<file path="src/rtl/exu_bp_upd_q.sv">
// Branch-predictor update queue: buffers resolved-branch BHT updates and drains them to the IFU.
// Optional RV_BPUPD_STATS_EN adds update/mispredict/drop event counters.
module exu_bp_upd_q #(
  parameter int unsigned DEPTH = 4,
  parameter int unsigned IDX_W = 8
) (
  input  logic                     clk,
  input  logic                     rst,
  input  logic                     freeze,
  input  logic                     upd_valid,
  input  logic                     upd_misp,
  input  logic                     upd_ataken,
  input  logic [1:0]               upd_hist,
  input  logic [IDX_W-1:0]         upd_index,
  output logic                     bht_wr_valid,
  input  logic                     bht_wr_ready,
  output logic [IDX_W-1:0]         bht_wr_index,
  output logic [1:0]               bht_wr_hist,
  output logic                     bht_wr_misp,
  output logic                     bht_wr_ataken,
  output logic [$clog2(DEPTH):0]   q_count,
  output logic                     q_full,
  output logic                     drop_pulse
`ifdef RV_BPUPD_STATS_EN
  ,
  output logic [31:0]              stat_upd,
  output logic [31:0]              stat_misp,
  output logic [31:0]              stat_drop
`endif
);

  localparam int unsigned PW = $clog2(DEPTH);
  localparam int unsigned CW = PW + 1;

  logic [IDX_W-1:0] r_idx  [DEPTH];
  logic [1:0]       r_hist [DEPTH];
  logic             r_misp [DEPTH];
  logic             r_at   [DEPTH];

  logic [PW-1:0] r_rd_ptr;
  logic [PW-1:0] r_wr_ptr;
  logic [CW-1:0] r_count;
  logic          r_drop;

  logic [PW-1:0] w_tail_ptr;
  logic          w_nonempty;
  logic          w_full;
  logic          w_push;
  logic          w_pop;
  logic          w_coal;
  logic          w_alloc;
  logic          w_drop;

  always_comb begin
    w_tail_ptr = r_wr_ptr - PW'(1);
    w_nonempty = (r_count != '0);
    w_full     = (r_count == CW'(DEPTH));
    w_push     = upd_valid & ~freeze;
    w_pop      = w_nonempty & bht_wr_ready;
    // A lone entry leaving this cycle cannot absorb the new update; it gets a fresh slot.
    w_coal     = w_push & w_nonempty & (upd_index == r_idx[w_tail_ptr])
                 & ~(w_pop & (r_count == CW'(1)));
    w_alloc    = w_push & ~w_coal & (~w_full | w_pop);
    w_drop     = w_push & w_full & ~w_pop & ~w_coal;
  end

  always_ff @(posedge clk) begin
    if (rst) begin
      r_rd_ptr <= '0;
      r_wr_ptr <= '0;
      r_count  <= '0;
      r_drop   <= 1'b0;
      for (int i = 0; i < DEPTH; i++) begin
        r_idx[i]  <= '0;
        r_hist[i] <= '0;
        r_misp[i] <= 1'b0;
        r_at[i]   <= 1'b0;
      end
    end else begin
      r_drop  <= w_drop;
      r_count <= r_count + CW'(w_alloc) - CW'(w_pop);
      if (w_pop) begin
        r_rd_ptr <= r_rd_ptr + PW'(1);
      end
      if (w_coal) begin
        r_hist[w_tail_ptr] <= upd_hist;
        r_at[w_tail_ptr]   <= upd_ataken;
        r_misp[w_tail_ptr] <= r_misp[w_tail_ptr] | upd_misp;
      end else if (w_alloc) begin
        r_idx[r_wr_ptr]  <= upd_index;
        r_hist[r_wr_ptr] <= upd_hist;
        r_misp[r_wr_ptr] <= upd_misp;
        r_at[r_wr_ptr]   <= upd_ataken;
        r_wr_ptr         <= r_wr_ptr + PW'(1);
      end
    end
  end

  always_comb begin
    bht_wr_valid  = w_nonempty;
    bht_wr_index  = r_idx[r_rd_ptr];
    bht_wr_hist   = r_hist[r_rd_ptr];
    bht_wr_misp   = r_misp[r_rd_ptr];
    bht_wr_ataken = r_at[r_rd_ptr];
    q_count       = r_count;
    q_full        = w_full;
    drop_pulse    = r_drop;
  end

`ifdef RV_BPUPD_STATS_EN
  logic [31:0] r_stat_upd;
  logic [31:0] r_stat_misp;
  logic [31:0] r_stat_drop;

  always_ff @(posedge clk) begin
    if (rst) begin
      r_stat_upd  <= '0;
      r_stat_misp <= '0;
      r_stat_drop <= '0;
    end else begin
      if (w_coal | w_alloc) r_stat_upd <= r_stat_upd + 32'd1;
      if (w_push & upd_misp) r_stat_misp <= r_stat_misp + 32'd1;
      if (w_drop) r_stat_drop <= r_stat_drop + 32'd1;
    end
  end

  assign stat_upd  = r_stat_upd;
  assign stat_misp = r_stat_misp;
  assign stat_drop = r_stat_drop;
`endif

endmodule

</file>
<file path="config.mk">
export PLATFORM = asap7
export DESIGN_NAME = exu_bp_upd_q
export DESIGN_NICKNAME = d
export VERILOG_FILES = /design/src/rtl/exu_bp_upd_q.sv
export SDC_FILE = /design/constraint.sdc
export NUM_CORES = 1
export LEC_CHECK = 0
export ABC_AREA = 1
export ABC_CLOCK_PERIOD_IN_PS = 394
export BUFFER_PORTS_ARGS = -buffer_cell BUFx2_ASAP7_75t_R
export CORE_MARGIN = 1
export CORE_UTILIZATION = 30
export CORNER = TC
export DETAILED_ROUTE_END_ITERATION = 16
export PLACE_DENSITY = 0.47
export SLEW_MARGIN = 25
export SYNTH_ARGS = -nofsm -noshare
export SYNTH_HDL_FRONTEND = slang
export SYNTH_SLANG_ARGS = --single-unit
</file>
<file path="constraint.sdc">
# times in ps, capacitances in fF
create_clock -name clk -period 394 [get_ports clk]
set_input_delay 19.7 -clock clk [delete_from_list [all_inputs] [get_ports clk]]
set_output_delay 19.7 -clock clk [all_outputs]
set_load 1 [all_outputs]
</file>
======== Yosys cells after proc, flatten, opt, wreduce, memory -nomap -nowiden ========
Memories as Yosys holds them, arrays and structs flattened. A register that Yosys moved wholly into a read port is not among the register bits.
Cells that the tools add are included.
storage, ports and cells
  latch bits .............................. 0
  input port bits ......................... 17
  memory bits (read-only) ................. 0
  RAM bits ................................ 48
  memories ................................ 4
  output and inout port bits .............. 18
  word-level logic and storage cells ...... 81
  bits in registers ....................... 8
operators by class
  shifts and indexed selects .............. 0
  multiplexer cells ....................... 38
  eq/ne operators ......................... 3
  reductions and logical operators ........ 9
  magnitude comparators ................... 0
  add/sub/neg operators ................... 5
  divide/modulo/power cells ............... 0
  bitwise logic cells ..................... 18
  multiply operators ...................... 0
memory list
  memory  words  bits a word  rd ports  clocked after Yosys merged registers in  wr ports  RTL line  text
  r_idx   4      8            2         1                                        4         35        logic [IDX_W-1:0] r_idx [DEPTH];
  r_hist  4      2            1         1                                        4         36        logic [1:0] r_hist [DEPTH];
  r_at    4      1            1         1                                        4         38        logic r_at [DEPTH];
  r_misp  4      1            2         1                                        4         37        logic r_misp [DEPTH];
operators with widths
  kind                   number
  $mux W2                17
  $mux W1                20
  $and A1 B1 Y1          11
  $eq A8 B8 Y1           1
  $mux W8                1
  $reduce_or A8 Y1       1
  $not A1 Y1             5
  $add A2 B1 Y2 const B  2
  $reduce_or A1 Y1       4
  $reduce_or A2 Y1       2
  $add A3 B1 Y3          1
  $eq A3 B1 Y1 const B   1
  $eq A3 B3 Y1 const B   1
  $reduce_bool A3 Y1     1
  $sub A3 B1 Y3          1
  $or A1 B1 Y1           2
  $reduce_and A2 Y1      1
  $sub A2 B1 Y2 const B  1

======== Longest topological paths before layout ========
Gate-level depths: netlist of run 1.
  depth after elaboration ................. 14
  mapped depth ............................ 18
  depth with buffers taken out ............ 16

======== Least setup slack after synthesis of run 1 ========
No wires, ideal clock.
  path type ............................... register to register
  start point ............................. register r_wr_ptr[0]
  end point ............................... register r_count[1], in the netlist q_count[1]
  library setup time ...................... 20.9 ps
  slack ................................... -61.0 ps
  data arrival time ....................... 434.1 ps
  cell stages (with the launch flop) ...... 18
  period minus slack after synthesis ...... 455.0 ps
  buffers on the path ..................... 2
  required time ........................... 373.1 ps
  cells stage by stage .................... DFFHQNx1 -> BUFx6f -> BUFx12f -> NOR2x2 -> NAND2x1 -> NAND2x1 -> INVx1 -> AOI21x1 -> NOR2x1 -> NOR2x1 -> NAND3x1 -> OAI21x1 -> NOR2x2 -> XOR2x2 -> OR2x2 -> INVx1 -> FAx1 -> NOR2x1
on the way
  cells in the longest elaborated chain, start to end .. 10
RTL lines
  item                         RTL line  text
  start, declared              41        logic [PW-1:0] r_wr_ptr;
  start signal, assigned       94        r_wr_ptr <= r_wr_ptr + PW'(1);
  $sub A2 B1 Y2                55        w_tail_ptr = r_wr_ptr - PW'(1);
  $mem_v2 Z4 W8                n/a
  $eq A8 B8 Y1                 61        w_coal = w_push & w_nonempty & (upd_index == r_idx[w_tail_ptr])
  $and A1 B1 Y1                61
  $and A1 B1 Y1                62        & ~(w_pop & (r_count == CW'(1)));
  $not A1 Y1 (no source line)  n/a
  $and A1 B1 Y1 (2 in a row)   63        w_alloc = w_push & ~w_coal & (~w_full | w_pop);
  $add A3 B1 Y3                81        r_count <= r_count + CW'(w_alloc) - CW'(w_pop);
  $sub A3 B1 Y3                81
  end signal, assigned         81
  end, declared                42        logic [CW-1:0] r_count;
Every way passes these cells.
A chain may end at the register's enable or synchronous reset.

======== Worst setup path after layout of run 1 ========
Same ends and word-level chain as after synthesis.

==> results.cfg, run 1 <==
[min_path]
hp-class = in -> reg
min_path_cells = 5
worstHoldEndpoint = r_misp[3]
hold_start = upd_misp

[floorplan]
die_width_um = 15.9
fp-row-count = 51
die-area_sq_um = 252
start_util_pct = 30.3
dieHeight_um = 15.9
core_area_sq_um = 190
io_pins = 35

[clock_network]
numCtsBuffers = 9
cts_sinks = 58
clockRootBuffer = BUFx4
cts_max_path_buffers = 2
cts_max_level = 3
cts.clk_slew.worst_paths_ps = 20
tritoncts = done
worstSkewPairLatency_ps = 63

[timing]
finClkSkew_ps = 4.11
slew_headroom_pct = 39.2
min_period_ps = 426
fmax_mhz = 2350
slew_violations = 0
tightest_slew_ps = 195
rsz0062_at_grt = true
hold_ws_ps = 2.77
hold_viol = 0
fin_crit_sh_pct = 108
setup_viol = 50
timing.final.ws_setup_ps = -31.8

[route]
drtIter0Drc = 71
wl_per_cell_um = 2.08
drt_wl_total_mm = 1.47
num_vias = 4472
drc = 0
ant_nets = 0
vias_per_cell = 6.35
drt_pass1_iterations = 4

[cells_and_area]
fin_nets = 615
diodes = 0
layout-drive-gt1-share_pct = 34.6
syn2layout_area_growth_pct = 30.7

[critical_path]
cp_data_required_time_ps = 443
r2r_start = r_wr_ptr[0]
r2r-end = q_count[1]
crit_start = r_wr_ptr[0]
startpoint_type = flip-flop
end_kind = flip-flop
path_class = reg -> reg
arrival_ps = 475
r2r_cells = 15
cp_max_fo = 6
reg2reg_slack_ps = -32

[grt]
grt_overflow = 0
grt_first_pass_wirelength_mm = 2.28
grt_usage_pct = 7.48
grt_pass1_vias = 4212
grt_max_degree = 25

[outcome]
outcome = finished with violations
violations = negative setup slack

[synth]
yosys_warnings = 1
avgSynthCellArea_sq_um = 0.125
synth_nets = 480
synth_cell_types = 28
synth-seq-cells = 58
synth_area_leader_cell = DFFHQNx1
synth_top_area_share_pct = 29.3
synth-seq-area-share_pct = 29.3
synthCells = 462
syn_area_sq_um = 57.6
netlist_top_cells_area = DFFHQNx1, NAND2x1, AO21x1

[power_and_ir_drop]
powerDensity_nw_per_um2 = 8560
fin_total_pwr_w = 0.000645
p_leak_nw = 71.1
irDropWorstVdd_mv = 2.43

[place]
gp_congestion = 0.546
dp_hpwl_mm = 1.08
portBuffers = 34

[run]
maxCapViolations = 0
-- critical path: stages, from the launching register on --
cell      delay (ps)
DFFHQNx1          65
BUFx3             35
NAND2x2           27
BUFx6f            24
BUFx3             18
OAI21x1           10
OAI21x1           17
AND2x2            24
NAND3x1           17
OAI21x1           25
NOR2x2            17
XOR2x2            37
OR2x2             21
INVx2              9
FAx1              51
NOR2x1            15
-- logic make-up (layout without fill, tap and decap cells) --
| logic type | Yosys count | count (layout) | share of synthesized area (%) |
|---|---|---|---|
| AOI/OAI and AO/OA | 147 | 147 | 28.3 |
| buffers and inverters | 77 | 216 | 8.55 |
| and+or+nand+nor | 176 | 177 | 32.6 |
| adders and majority gates | 1 | 1 | 0.354 |
| xor gates and xnor gates | 3 | 3 | 0.835 |
| DFF | 58 | 58 | 29.3 |
-- report_power, final --
part	internal, W	switching [W]	leakage (nW)
logic	0.000121	0.000142	55.3
registers	0.000194	0.0000112	12.8
clock network	0.000108	0.0000687	3.06
-- cell usage after synthesis --
cell and instances:
NAND2x1 72, BUFx12f 1, DFFHQNx1 58, NAND3x1 23
NOR3x1 18, INVx3 1, NOR2x2 4, OR3x1 12
FAx1 1, BUFx4f 2, AOI21x1 10, OA21x2 7
INVx5 1, NOR2x1 31, INVx2 1, AND2x2 4
OR2x2 1, OAI22x1 27, OAI21x1 41, AOI22x1 5
AND3x1 8, AO21x2 1, INVx1 51, XOR2x2 3
AO21x1 56, BUFx2 13, NAND2x2 3, BUFx6f 7
-- worst max path at each step --
stage	end	slack, ps	cells past startpoint
floorplan	q_count[1]	-58	17
global placement	q_count[1]	-33	16
detailed placement	q_count[1]	-39	16
CTS	q_count[1]	-32	16
global route	q_count[1]	-48	15
finish	q_count[1]	-32	15
-- routing by layer --
metal	track usage (%)	part of all wire, %	routed length (um)	vias up
M1	-	-	-	1813
M2	18.0	43	624	2460
M3	14.6	48	711	173
M4	2.07	7.0	103	26
M5	1.73	1.8	27	0
M6	0	0	0	0
M7	0	0	0	-
-- state kept, by name, indices dropped and copies added (netlist names), named ones only --
| signal | flops |
|---|---|
| r_idx | 32 |
| r_hist | 8 |
| r_at | 4 |
| r_misp | 4 |
| q_count | 3 |
| r_rd_ptr | 2 |
| r_wr_ptr | 2 |
| drop_pulse | 1 |
-- placed cells by master (no fill, tap or decap), types with 5 or more instances in the layout --
master	instances
NOR3x1	18
NAND3x2	8
BUFx2	46
NAND2x2	11
NAND3x1	15
OA21x2	7
OR3x1	12
BUFx4	9
OAI22x1	27
AOI21x1	10
BUFx3	82
BUFx6f	16
AOI22x1	5
OAI21x1	41
NOR2x1	30
DFFHQNx1	58
AND3x1	8
NOR2x2	5
INVx1	49
NAND2x1	65
AO21x1	55
-- cell type report --
class | count | area (sq um)
flip-flops and latches | 58 | 16.9
multi-input cells | 328 | 37.5
clock inverters | 1 | 0.0729
fillers | 942 | 115
repair buffers | 145 | 13.1
clock buffers | 15 | 2.20
inverters | 54 | 2.54
well taps | 102 | 2.97
repair inverters | 1 | 0.0729
-- metrics by stage --
step	setup slack [ps]	TNS [ps]	cell area [sq um]	utilization [%]	cells
floorplan	-58.2	-187	58.0	-	462
global placement	-32.8	-729	68.5	36.0	656
detailed placement	-38.5	-883	68.5	36.0	656
CTS	-31.7	-777	74.3	39.1	695
global route	-48.5	-1631	75.3	39.6	704
finish	-31.8	-861	75.3	39.6	704
-- timing repair --
| item | CTS | global route |
|---|---|---|
| setup buffers | 7 | 9 |
| endpoints found under the setup margin | 50 | 50 |
| hold buffers | 12 | 0 |
| endpoints found under the hold margin | 30 | 0 |
| gates cloned | 4 | 0 |
| pin swaps | 17 | 9 |
| resized for setup | 26 | 3 |
Power figures use the tool's default switching activity.
==> inputs of run 2 (changes only) <==
- BUFFER_PORTS_ARGS: -buffer_cell BUFx2_ASAP7_75t_R -> not set
- DONT_BUFFER_PORTS: not set -> 1
- PLACE_DENSITY: 0.47 -> 0.46
==> results.cfg, run 2 (synthesis gave the netlist of run 1 again) <==
[outcome]
outcome = finished with violations
violations = negative setup slack

[place]
gp_congestion = 0.548
portBuffers = 0
dp_hpwl_mm = 1.07

[critical_path]
cp_data_required_time_ps = 444
path_class = reg -> reg
startpoint_type = flip-flop
crit_top_cell = NOR2x1
crit_chain = BUFx6f > NAND2x2 > BUFx6f > NOR2x1 > NOR2x1 > NAND3x1 > NAND2x1 > NOR2x1 > NAND3x1 > OAI21x1 > NOR2x2 > XOR2x2 > OR2x2 > INVx2 > FAx1 > AOI21x1 > OA21x2
end_kind = flip-flop
critPathMaxStageDelay_ps = 64
cp_max_fo = 5
crit_path_top_delay_cell = DFFHQNx1
arrival_ps = 478

[floorplan]
io_pins = 35
die_width_um = 15.9
start_util_pct = 30.3
dieHeight_um = 15.9
core_area_sq_um = 190
fp-row-count = 51
die-area_sq_um = 252

[timing]
timing.final.ws_setup_ps = -34.5
min_period_ps = 429
slew_violations = 0
slew_headroom_pct = 41.6
rsz0062_at_grt = true
finClkSkew_ps = 3.91
fmax_mhz = 2330
fin_crit_sh_pct = 109
hold_viol = 0
setup_viol = 50
tightest_slew_ps = 187

[route]
ant_nets = 0
drt_pass1_iterations = 3
wl_m4_um = 90
drc = 0
wl_m3_um = 736
drt_wl_total_mm = 1.44
drtIter0Drc = 77
vias_per_cell = 6.32
wl_per_cell_um = 2.14
num_vias = 4258
wl_m2_um = 592

[cells_and_area]
fill_cells = 917
fin_nets = 586
layout-drive-gt1-share_pct = 31.3
top_register = r_idx
syn2layout_area_growth_pct = 26.2
final_cell_mix = NAND2x1, BUFx3, DFFHQNx1
largestRegisters = r_idx: 32 flops, r_hist: 8 flops
fin_util_pct = 38.2
largest_reg_flops = 32
diodes = 0

[clock_network]
cts_sinks = 58
cts_max_path_buffers = 2
cts_max_level = 3
numCtsBuffers = 9
worstSkewPairLatency_ps = 63
cts.clk_slew.worst_paths_ps = 20
tritoncts = done
clockRootBuffer = BUFx4

[grt]
grt_overflow = 0
grt_pass1_vias = 4133
grt_first_pass_wirelength_mm = 2.21
grt_usage_pct = 7.28
grt_max_degree = 25

[power_and_ir_drop]
p_leak_nw = 67.2
irDropWorstVdd_mv = 2.50
powerDensity_nw_per_um2 = 8090
fin_total_pwr_w = 0.000588

[min_path]
hp-class = in -> reg

[run]
maxCapViolations = 0
-- run 2: cell types whose count changed in the layout (fill, tap and decap cells not counted), moves of 3 or more --
cell	change
BUFx3	-19
BUFx6f	+4
NAND3x2	-3
BUFx2	-13
NAND3x1	+3
-- run 2: cell type report --
| class | count | area (sq um) | share of cell area [%] |
|---|---|---|---|
| clock buffer | 15 | 1.79 | 2.47 |
| inverter | 54 | 2.51 | 3.45 |
| multi-input combinational | 327 | 37.4 | 51.4 |
| sequential | 58 | 16.9 | 23.3 |
| tap | 102 | 2.97 | 4.09 |
| timing repair buffer | 117 | 11.1 | 15.3 |
| timing repair inverter | 1 | 0.0729 | 0.100 |
-- run 2: stage by stage --
step	TNS [ps]	hold WS [ps]	instance area [sq um]	setup slack, ps	instances
finish	-972	3.94	72.7	-34.5	674
CTS	-1068	-50.1	71.2	-35.4	666
global placement	-682	18.9	65.9	-36.7	617
detailed placement	-872	19.4	65.9	-38.2	617
floorplan	-187	30.0	58.0	-58.2	462
global route	-1819	0.474	72.7	-54.4	674
-- run 2: report_power, final --
group	internal [W]	switching [W]	leakage (nW)	total (W)
combinational	0.000103	0.000134	52.2	0.000237
sequential	0.000194	0.0000114	12.8	0.000205
clock	0.0000804	0.0000654	2.23	0.000146
total	0.000377	0.000211	67.2	0.000588
-- run 2: worst max-delay path, delay by kind of cell, from the launching register on --
kind / cells / cell delay (ps)
simple gates: 9 / 167
flops: 1 / 64
buf+inv: 3 / 66
xor+xnor: 1 / 30
fa+ha+maj: 1 / 23
compound gates: 3 / 61
-- run 2: path summary, 6_finish.rpt --
path,slack [ps],startpoint,cells past startpoint,end
max,-35,r_wr_ptr[0],17,q_count[2]
min,4,upd_index[3],4,r_idx[0][3]
max reg2reg,-35,r_wr_ptr[0],17,q_count[2]
min reg2reg,52,r_hist[2][0],1,r_hist[2][0]
-- run 2: timing repair --
action | in CTS | in global routing
gates resized for setup | 18 | 8
hold endpoints to repair | 51 | 49
endpoints found under the setup margin | 50 | 52
pin swaps | 17 | 16
gates cloned | 2 | 0
hold buffers | 28 | 4
setup buffers | 4 | 4
-- run 2: layer usage --
metal  GRT usage, %  vias to the layer above  part of all wire, %
M1                -                     1755                    -
M2             15.7                     2341                   41
M3             15.6                      138                   51
M4             2.72                       24                  6.2
M5             1.21                        0                  1.5
M6                0                        0                    0
M7                0                        -                    0
==> inputs of run 3 (changes only) <==
- ABC_AREA: 1 -> not set
- CTS_CLUSTER_SIZE: not set -> 10
- HOLD_SLACK_MARGIN: not set -> 6.0
==> results.cfg, run 3 <==
[outcome]
outcome = finished with violations
violations = negative setup slack

[timing]
timing.final.ws_setup_ps = -51.7
slew_headroom_pct = 57.8
tightest_slew_ps = 135
setup_viol = 10
fin_crit_sh_pct = 113
min_period_ps = 446
finClkSkew_ps = 3.74
fmax_mhz = 2240
rsz0062_at_grt = true
hold_viol = 0
fin_tns_setup_ps = -109
slew_violations = 0

[grt]
grt.m2_usage_pct = 16.3
grt_overflow = 0
grtUsagem3_pct = 15.2
grt_busiest_layer = M2
grt_pass1_vias = 4029
grt_max_degree = 29
grt_first_pass_wirelength_mm = 2.06
m4_usage_pct = 2.06
grt_usage_pct = 7.29

[cells_and_area]
layout_commonest_cell = BUFx2
fin_nets = 560
final_cells = 643
largestRegisters = r_idx: 32 flops, r_hist: 8 flops
diodes = 0
top_register = r_idx
final_cell_mix = BUFx2, DFFHQNx1, AO21x1
largest_reg_flops = 32
syn2layout_area_growth_pct = 24.8
layout-drive-gt1-share_pct = 45.3

[floorplan]
die-area_sq_um = 232
io_pins = 35
fp-row-count = 48
core_area_sq_um = 171
dieHeight_um = 15.2
die_width_um = 15.2
start_util_pct = 30.7

[power_and_ir_drop]
p_leak_nw = 66.8
irDropWorstVdd_mv = 1.80
powerDensity_nw_per_um2 = 8020

[route]
wl_m2_um = 594
ant_nets = 0
num_vias = 4288
drt_wl_total_mm = 1.37
drc = 0
wl_m3_um = 674
drt_pass1_iterations = 4
vias_per_cell = 6.67
drtIter0Drc = 52
wl_per_cell_um = 2.13
wl_m4_um = 69

[critical_path]
r2r_start = r_wr_ptr[1]
end_kind = flip-flop
crit_start = r_wr_ptr[1]
arrival_ps = 497
path_class = reg -> reg
cp_max_fo = 9
cp_data_required_time_ps = 445
r2r_cells = 12
cp-endpoint = q_count[2]
reg2reg_slack_ps = -52
r2r-end = q_count[2]
startpoint_type = flip-flop

[clock_network]
cts_sinks = 58
numCtsBuffers = 9
cts_max_path_buffers = 2
cts.clk_slew.worst_paths_ps = 21
worstSkewPairLatency_ps = 62
clockRootBuffer = BUFx4
cts_max_level = 3
tritoncts = done

[synth]
synth_cell_types = 35
synth-seq-cells = 58
netlist_top_cells_area = DFFHQNx1, AO21x1, OA211x2
synth_most_common_cell = DFFHQNx1
synthCells = 431
synth_top_area_share_pct = 32.3
synth.top_cells.by_count = DFFHQNx1, AO21x1, INVx1
synth_area_leader_cell = DFFHQNx1
synthFlopType = DFFHQNx1
yosys_warnings = 1
synth-seq-area-share_pct = 32.3
ys_async_sr_fraction_pct = 0
synth_nets = 449
avgSynthCellArea_sq_um = 0.122
syn_area_sq_um = 52.4

[place]
dp_hpwl_um = 923
gp_congestion = 0.526
portBuffers = 0
dp.cells = 556

[run]
maxCapViolations = 0

[min_path]
hp-class = in -> reg
run 3: power breakdown:
group	total (W)	internal [W]	switching, W
combinational	0.000190	0.0000978	0.0000925
clock	0.000130	0.0000652	0.0000646
sequential	0.000205	0.000194	0.0000104
run 3: timing repair:
item / CTS / global route
gates resized for setup: 0 / 4
gates cloned: 1 / 0
setup buffers: 1 / 0
pin swaps: 2 / 6
endpoints found under the setup margin: 13 / 43
endpoints found under the hold margin: 57 / 6
hold buffers: 64 / 5
run 3: worst min-delay path by stage:
stage	end	startpoint	cells past startpoint
5_1_grt	r_idx[1][1]	upd_index[1]	4
2_1_floorplan	r_at[3]	upd_ataken	1
3_3_place_gp	flip-flop	rst	1
6_report	r_idx[0][2]	upd_index[2]	4
3_5_place_dp	flip-flop	rst	1
4_1_cts	r_idx[3][7]	upd_index[7]	1
run 3: layout make-up:
cell class | count | area (sq um)
fillers | 900 | 105
multi-input cells | 299 | 31.2
flip-flops and latches | 58 | 16.9
repair buffers | 129 | 10.9
inverters | 45 | 2.00
clock buffers | 15 | 1.53
clock inverters | 1 | 0.0729
well taps | 96 | 2.80
run 3: metal layers:
layer,up-vias,part of all wire (%)
M2,2385,43
M5,0,2.0
M1,1727,-
M4,28,5.0
M6,0,0
M3,148,49
M7,-,0
run 3: per-stage QoR:
step	utilization, %	hold slack [ps]	worst slack [ps]	total power [W]	cell area, sq um
2_1_floorplan	-	25.0	-44.3	0.000351	52.4
3_3_place_gp	34.2	19.6	-50.4	0.000386	58.4
3_5_place_dp	34.2	21.5	-54.4	0.000386	58.4
4_1_cts	38.0	-39.0	-50.7	0.000526	64.9
5_1_grt	38.3	6.35	-62.3	0.000543	65.4
6_report	38.3	9.31	-51.7	0.000525	65.4
run 3: kinds of logic (layout without fill, tap and decap cells):
| group | Yosys count | after routing | synth area share, % |
|---|---|---|---|
| xor+xnor | 10 | 10 | 3.06 |
| fa+ha+maj | 1 | 1 | 0.390 |
| simple gates | 138 | 138 | 24.0 |
| buf+inv | 74 | 190 | 8.46 |
| compound gates | 150 | 150 | 31.8 |
| flops | 58 | 58 | 32.3 |
run 3: critical path: stages (launching register included):
cell	delay, ps
DFFHQNx1	67
BUFx6f	30
AND2x2	22
AO21x1	16
XNOR2x2	37
AO221x1	34
OR5x1	55
OA21x2	33
OR2x2	27
FAx1	24
XNOR2x2	42
XNOR2x2	28
AND2x2	19
